===== src/rtl/reg_bank_mp.sv =====
// reg_bank_mp: 2R/1W register bank with bypass,
// optional zero register, busy scoreboard and init sequencer.
module reg_bank_mp #(
  parameter int WIDTH    = 64,
  parameter int DEPTH    = 32,
  parameter int AW       = 5,
  parameter bit ZERO_REG = 1'b1
) (
  input  logic             clk,
  input  logic             rst_n,
  input  logic             clear,
  input  logic [AW-1:0]    a,
  input  logic [AW-1:0]    b,
  output logic [WIDTH-1:0] dataA,
  output logic [WIDTH-1:0] dataB,
  input  logic [AW-1:0]    c,
  input  logic [WIDTH-1:0] dataC,
  input  logic             write,
  input  logic             rsv,
  input  logic [AW-1:0]    rsv_addr,
  output logic             busyA,
  output logic             busyB,
  output logic             ready
);

  localparam logic [AW-1:0] LAST = AW'(DEPTH - 1);

  typedef enum logic {
    S_INIT,
    S_RUN
  } state_t;

  state_t           state;
  state_t           state_n;
  logic [AW-1:0]    cnt;
  logic [AW-1:0]    cnt_n;
  logic [DEPTH-1:0] busy;
  logic [DEPTH-1:0] busy_n;
  logic [WIDTH-1:0] mem [DEPTH];

  logic run;
  logic byp_ok;
  logic wr_ok;
  logic rsv_ok;
  logic a_zero;
  logic b_zero;

  assign run    = (state == S_RUN);
  assign ready  = run;
  assign byp_ok = run && write
               && !(ZERO_REG && c == '0);
  assign wr_ok  = byp_ok && !clear;
  assign rsv_ok = run && rsv && !clear
               && !(ZERO_REG && rsv_addr == '0);
  assign a_zero = ZERO_REG && (a == '0);
  assign b_zero = ZERO_REG && (b == '0);

  // Sequencer state and sweep counter.
  always_ff @(posedge clk or negedge rst_n) begin
    if (!rst_n) begin
      state <= S_INIT;
      cnt   <= '0;
    end else begin
      state <= state_n;
      cnt   <= cnt_n;
    end
  end

  // Next state: sweep all entries, then run until clear.
  always_comb begin
    state_n = state;
    cnt_n   = cnt;
    unique case (state)
      S_INIT: begin
        cnt_n = cnt + 1'b1;
        if (cnt == LAST) begin
          state_n = S_RUN;
        end
      end
      S_RUN: begin
        if (clear) begin
          state_n = S_INIT;
          cnt_n   = '0;
        end
      end
      default: begin
        state_n = S_INIT;
        cnt_n   = '0;
      end
    endcase
  end

  // Busy update: reserve overrides a same-cycle write.
  always_comb begin
    busy_n = busy;
    if (!run) begin
      busy_n[cnt] = 1'b0;
    end else begin
      if (wr_ok) begin
        busy_n[c] = 1'b0;
      end
      if (rsv_ok) begin
        busy_n[rsv_addr] = 1'b1;
      end
    end
  end

  // Busy scoreboard register.
  always_ff @(posedge clk or negedge rst_n) begin
    if (!rst_n) begin
      busy <= '0;
    end else begin
      busy <= busy_n;
    end
  end

  // Storage: zeroed by the sweep, so no reset here.
  always_ff @(posedge clk) begin
    if (!run) begin
      mem[cnt] <= '0;
    end else if (wr_ok) begin
      mem[c] <= dataC;
    end
  end

  // Port A read with write bypass.
  always_comb begin
    dataA = '0;
    busyA = 1'b0;
    if (run && !a_zero) begin
      busyA = busy[a];
      if (byp_ok && c == a) begin
        dataA = dataC;
      end else begin
        dataA = mem[a];
      end
    end
  end

  // Port B read with write bypass.
  always_comb begin
    dataB = '0;
    busyB = 1'b0;
    if (run && !b_zero) begin
      busyB = busy[b];
      if (byp_ok && c == b) begin
        dataB = dataC;
      end else begin
        dataB = mem[b];
      end
    end
  end

endmodule


===== config.mk =====
export PLATFORM = ihp-sg13g2
export DESIGN_NAME = reg_bank_mp
export DESIGN_NICKNAME = d
export VERILOG_FILES = /design/src/rtl/reg_bank_mp.sv
export SDC_FILE = /design/constraint.sdc
export NUM_CORES = 2
export LEC_CHECK = 0
export BUFFER_PORTS_ARGS = -buffer_cell sg13g2_buf_2
export CORE_MARGIN = 30
export CORE_UTILIZATION = 61
export CTS_CLUSTER_DIAMETER = 40
export DETAILED_ROUTE_END_ITERATION = 12
export GPL_ROUTABILITY_DRIVEN = 0
export GPL_TIMING_DRIVEN = 1
export HOLD_SLACK_MARGIN = 0.08
export PLACE_DENSITY = 0.84
export SYNTH_ARGS = -nofsm -noshare
export SYNTH_HDL_FRONTEND = slang
export SYNTH_SLANG_ARGS = --single-unit

===== constraint.sdc =====
create_clock -name clk -period 3.68 [get_ports clk]
set_input_delay 0.368 -clock clk [delete_from_list [all_inputs] [get_ports clk]]
set_output_delay 0.368 -clock clk [all_outputs]
set_load 0.02 [all_outputs]

==> flow_summary.ini <==
[setup_path]
path_class = in -> out
crit_chain = buf_2, buf_1, nor2b_1, buf_8, buf_8, buf_1, buf_1, a22oi_1, a21oi_1, or3_1, o21ai_1, buf_2
crit_path_end_kind = output port
rrSetupSlack_ps = 850
r2r_end = mem[15][57]
required_ps = 3310
cp_common_cell = buf_1
cp_max_fo = 8
arrival_ps = 2930
crit_path_max_incr_delay_ps = 470
critPathLaunchType = input pin
critPathSlowestCell = nor2b_1
reg2reg_from = cnt[2]
crit_buf_inv = 7
critPathTopFamily = buffers and inverters
reg2regPathDepth = 9

[clocking]
clkTransAtPathRegs_ps = 20
cts_resized = 0
numCtsBuffers = 458
h-tree-depth = 6
cts.sinks = 2086
clock_path_buffers = 4
cts_tree = done
clk_latency_ps = 470
root_buffer = buf_16
post-cts-setup-buffers = 0

[route]
metal2_length_um = 264400
ant_nets = 0
wl_metal4_um = 106100
drt-total-wl_um = 616200
wire_per_inst_um = 37.98
drt_iter0_drc = 13518
viasPerCell = 7.117
first_pass_iters = 5
metal3_length_um = 241400
vias = 115473
drc = 0

[floorplan]
start_util_pct = 61.26
coreArea_mm2 = 0.3532
rows = 157
pin_count = 220
die_h_um = 655.6
fp.dieW_um = 655.6
die-area_mm2 = 0.4298
num_tap_cells = 0

[placement]
place_hpwl_um = 442800
io_buffers = 219

[timing]
slew_headroom_pct = 60.45
skew_ps = 19.26
fmax_mhz = 302.8
worst_pin_slew_ps = 991.7
slew_viol_final = 0
rsz0062_at_grt = false
drv_fanout = 1
holdWs_ps = 249.9
min_period_ps = 3303
setup_viol = 0
min_period_over_period_pct = 89.75
finalSetupTns_ps = 0
hold_viol_final = 0

[synthesis]
synth.avg_cell_area_um2 = 17.12
synthTopCellsByArea = dfrbpq_1 47%, o21ai_1 14%, nand2_1 7.0%, mux4_1 6.9%, nand2b_1 5.2%
synth_cell_types = 37
syn_inst = 12637
ys_ff_latch = 2086
seq_area_frac_synth_pct = 47.23
yosys.area.top_type_share_pct = 47.23
yosysWarnings = 1
yosys.area.top_type = dfrbpq_1
netlist_area_mm2 = 0.2164

[worst_hold_path]
whs_path_depth = 3
hold_class = in -> reg
min_from = dataC[63]
min_to = mem[15][63]

[finish]
num_antenna_cells = 0
drive_above_1_share_pct = 7.150
area_growth_syn_to_layout_pct = 17.99
layout.nets = 16033

[global_route]
grt_pass1_vias = 105575
grt-ovfl-total = 0
antenna_found_initial = 4
grt_max_degree = 17
track_usage_pct = 17.51
grt_pass1_wl_um = 876200

[run]
drv_cap = 0

[power_and_ir_drop]
ir_worst_vdd_mv = 18.32
power.leakage_nw = 8180
power_per_cell_area_mw_per_mm2 = 285.9

[run_status]
violations = max-fanout violations
status = finished, violations left
-- state kept, by name (all words and copies together), names as in the netlist --
register,count
mem,2048
busy,32
cnt,5
ready,1
-- layer usage --
| metal | vias up | global-route usage, % | share of wire (%) |
|---|---|---|---|
| Metal5 | - | 0.1194 | 0.68 |
| Metal2 | 53368 | 41.63 | 43 |
| Metal4 | 476 | 5.530 | 17 |
| Metal1 | 51310 | - | - |
| Metal3 | 10319 | 24.84 | 39 |
-- per-stage QoR --
stage	utilization (%)	total power, mW	setup slack [ps]	area, um^2	std cells
CTS	72.27	72.32	325.5	255300	16222
global route	72.28	74.22	116.4	255300	16224
global placement	64.89	41.69	535.9	229200	15466
floorplan	-	39.97	1807	231200	14684
finish	72.28	72.99	377.1	255300	16224
detailed placement	64.90	41.94	495.0	229200	15467
-- cell families (layout without fill, tap and decap cells) --
kind of cell	Yosys count	in the layout	share of synthesized area (%)
compound gates	4400	4400	19.05
simple gates	3938	3938	14.95
flops	2086	2086	47.23
buf+inv	1499	3039	9.222
mux	700	700	9.459
xor+xnor	13	13	0.08722
other cells	1	2048	0.003355
-- how the worst max path moves through the flow --
stage / cells past startpoint / endpoint / startpoint
detailed placement: 13 / dataB[2] / b[2]
floorplan: 9 / dataA[26] / a[2]
global placement: 10 / mem[19][45] / c[2]
global route: 11 / dataA[34] / ready
CTS: 11 / dataA[21] / ready
finish: 12 / dataB[18] / b[2]
-- repair_timing --
item / in CTS / in global routing
setup endpoints to repair: 0 / 0
hold buffers: 15 / 2
hold endpoints to repair: 38 / 3
-- synth_stat cells, drive strengths merged --
| master | instances |
|---|---|
| dfrbpq | 2086 |
| nor3 | 16 |
| a21o | 17 |
| nand2b | 1234 |
| nand3 | 195 |
| a21oi | 284 |
| nand4 | 4 |
| a22oi | 670 |
| mux4 | 389 |
| inv | 16 |
| xor2 | 5 |
| or3 | 83 |
| nand2 | 2096 |
| nor2b | 20 |
| nand3b | 8 |
| nor4 | 22 |
| or4 | 33 |
| a221oi | 6 |
| buf | 1483 |
| xnor2 | 8 |
| nor2 | 113 |
| tiehi | 1 |
| or2 | 39 |
| and2 | 75 |
| mux2 | 311 |
| o21ai | 3423 |
-- power by group --
group	internal (mW)	switching, mW
clock	21.6	9.08
sequential	32.8	0.831
combinational	2.82	5.90
-- tightest hold or removal path, stage by stage --
cell and delay [ps]:
buf_2 70, nand2_1 150, o21ai_1 90
-- cell usage in the layout, fill, tap and decap left out, types with 2 or more instances in the layout --
| cell type | count |
|---|---|
| mux4_1 | 389 |
| inv_4 | 42 |
| xnor2_1 | 8 |
| buf_4 | 39 |
| nor3_1 | 11 |
| a21oi_1 | 282 |
| or2_1 | 39 |
| tiehi | 2048 |
| nor4_1 | 21 |
| a21oi_2 | 2 |
| a221oi_1 | 6 |
| buf_8 | 92 |
| a22oi_1 | 670 |
| nor2_1 | 112 |
| nand3_1 | 195 |
| buf_16 | 506 |
| nand2b_1 | 1233 |
| or3_1 | 83 |
| inv_1 | 85 |
| nand2_1 | 2095 |
| buf_1 | 1788 |
| o21ai_1 | 3423 |
| mux2_1 | 311 |
| xor2_1 | 5 |
| nor3_2 | 5 |
| nand4_1 | 4 |
| a21o_1 | 17 |
| buf_2 | 416 |
| dfrbpq_1 | 2086 |
| inv_2 | 54 |
| nor2b_1 | 20 |
| dlygate4sd3_1 | 17 |
| and2_1 | 75 |
| or4_1 | 33 |
| nand3b_1 | 8 |
-- cell type report --
cell class	instances	area, um^2
Clock buffer	575	24580
Clock inverter	165	1219
Fill cell	14200	97920
Timing Repair Buffer	2283	18140
Inverter	16	92.53
Tie cell	2048	14860
Sequential cell	2086	102200
Multi-Input combinational cell	9051	94230
Power figures use the tool's default switching activity.
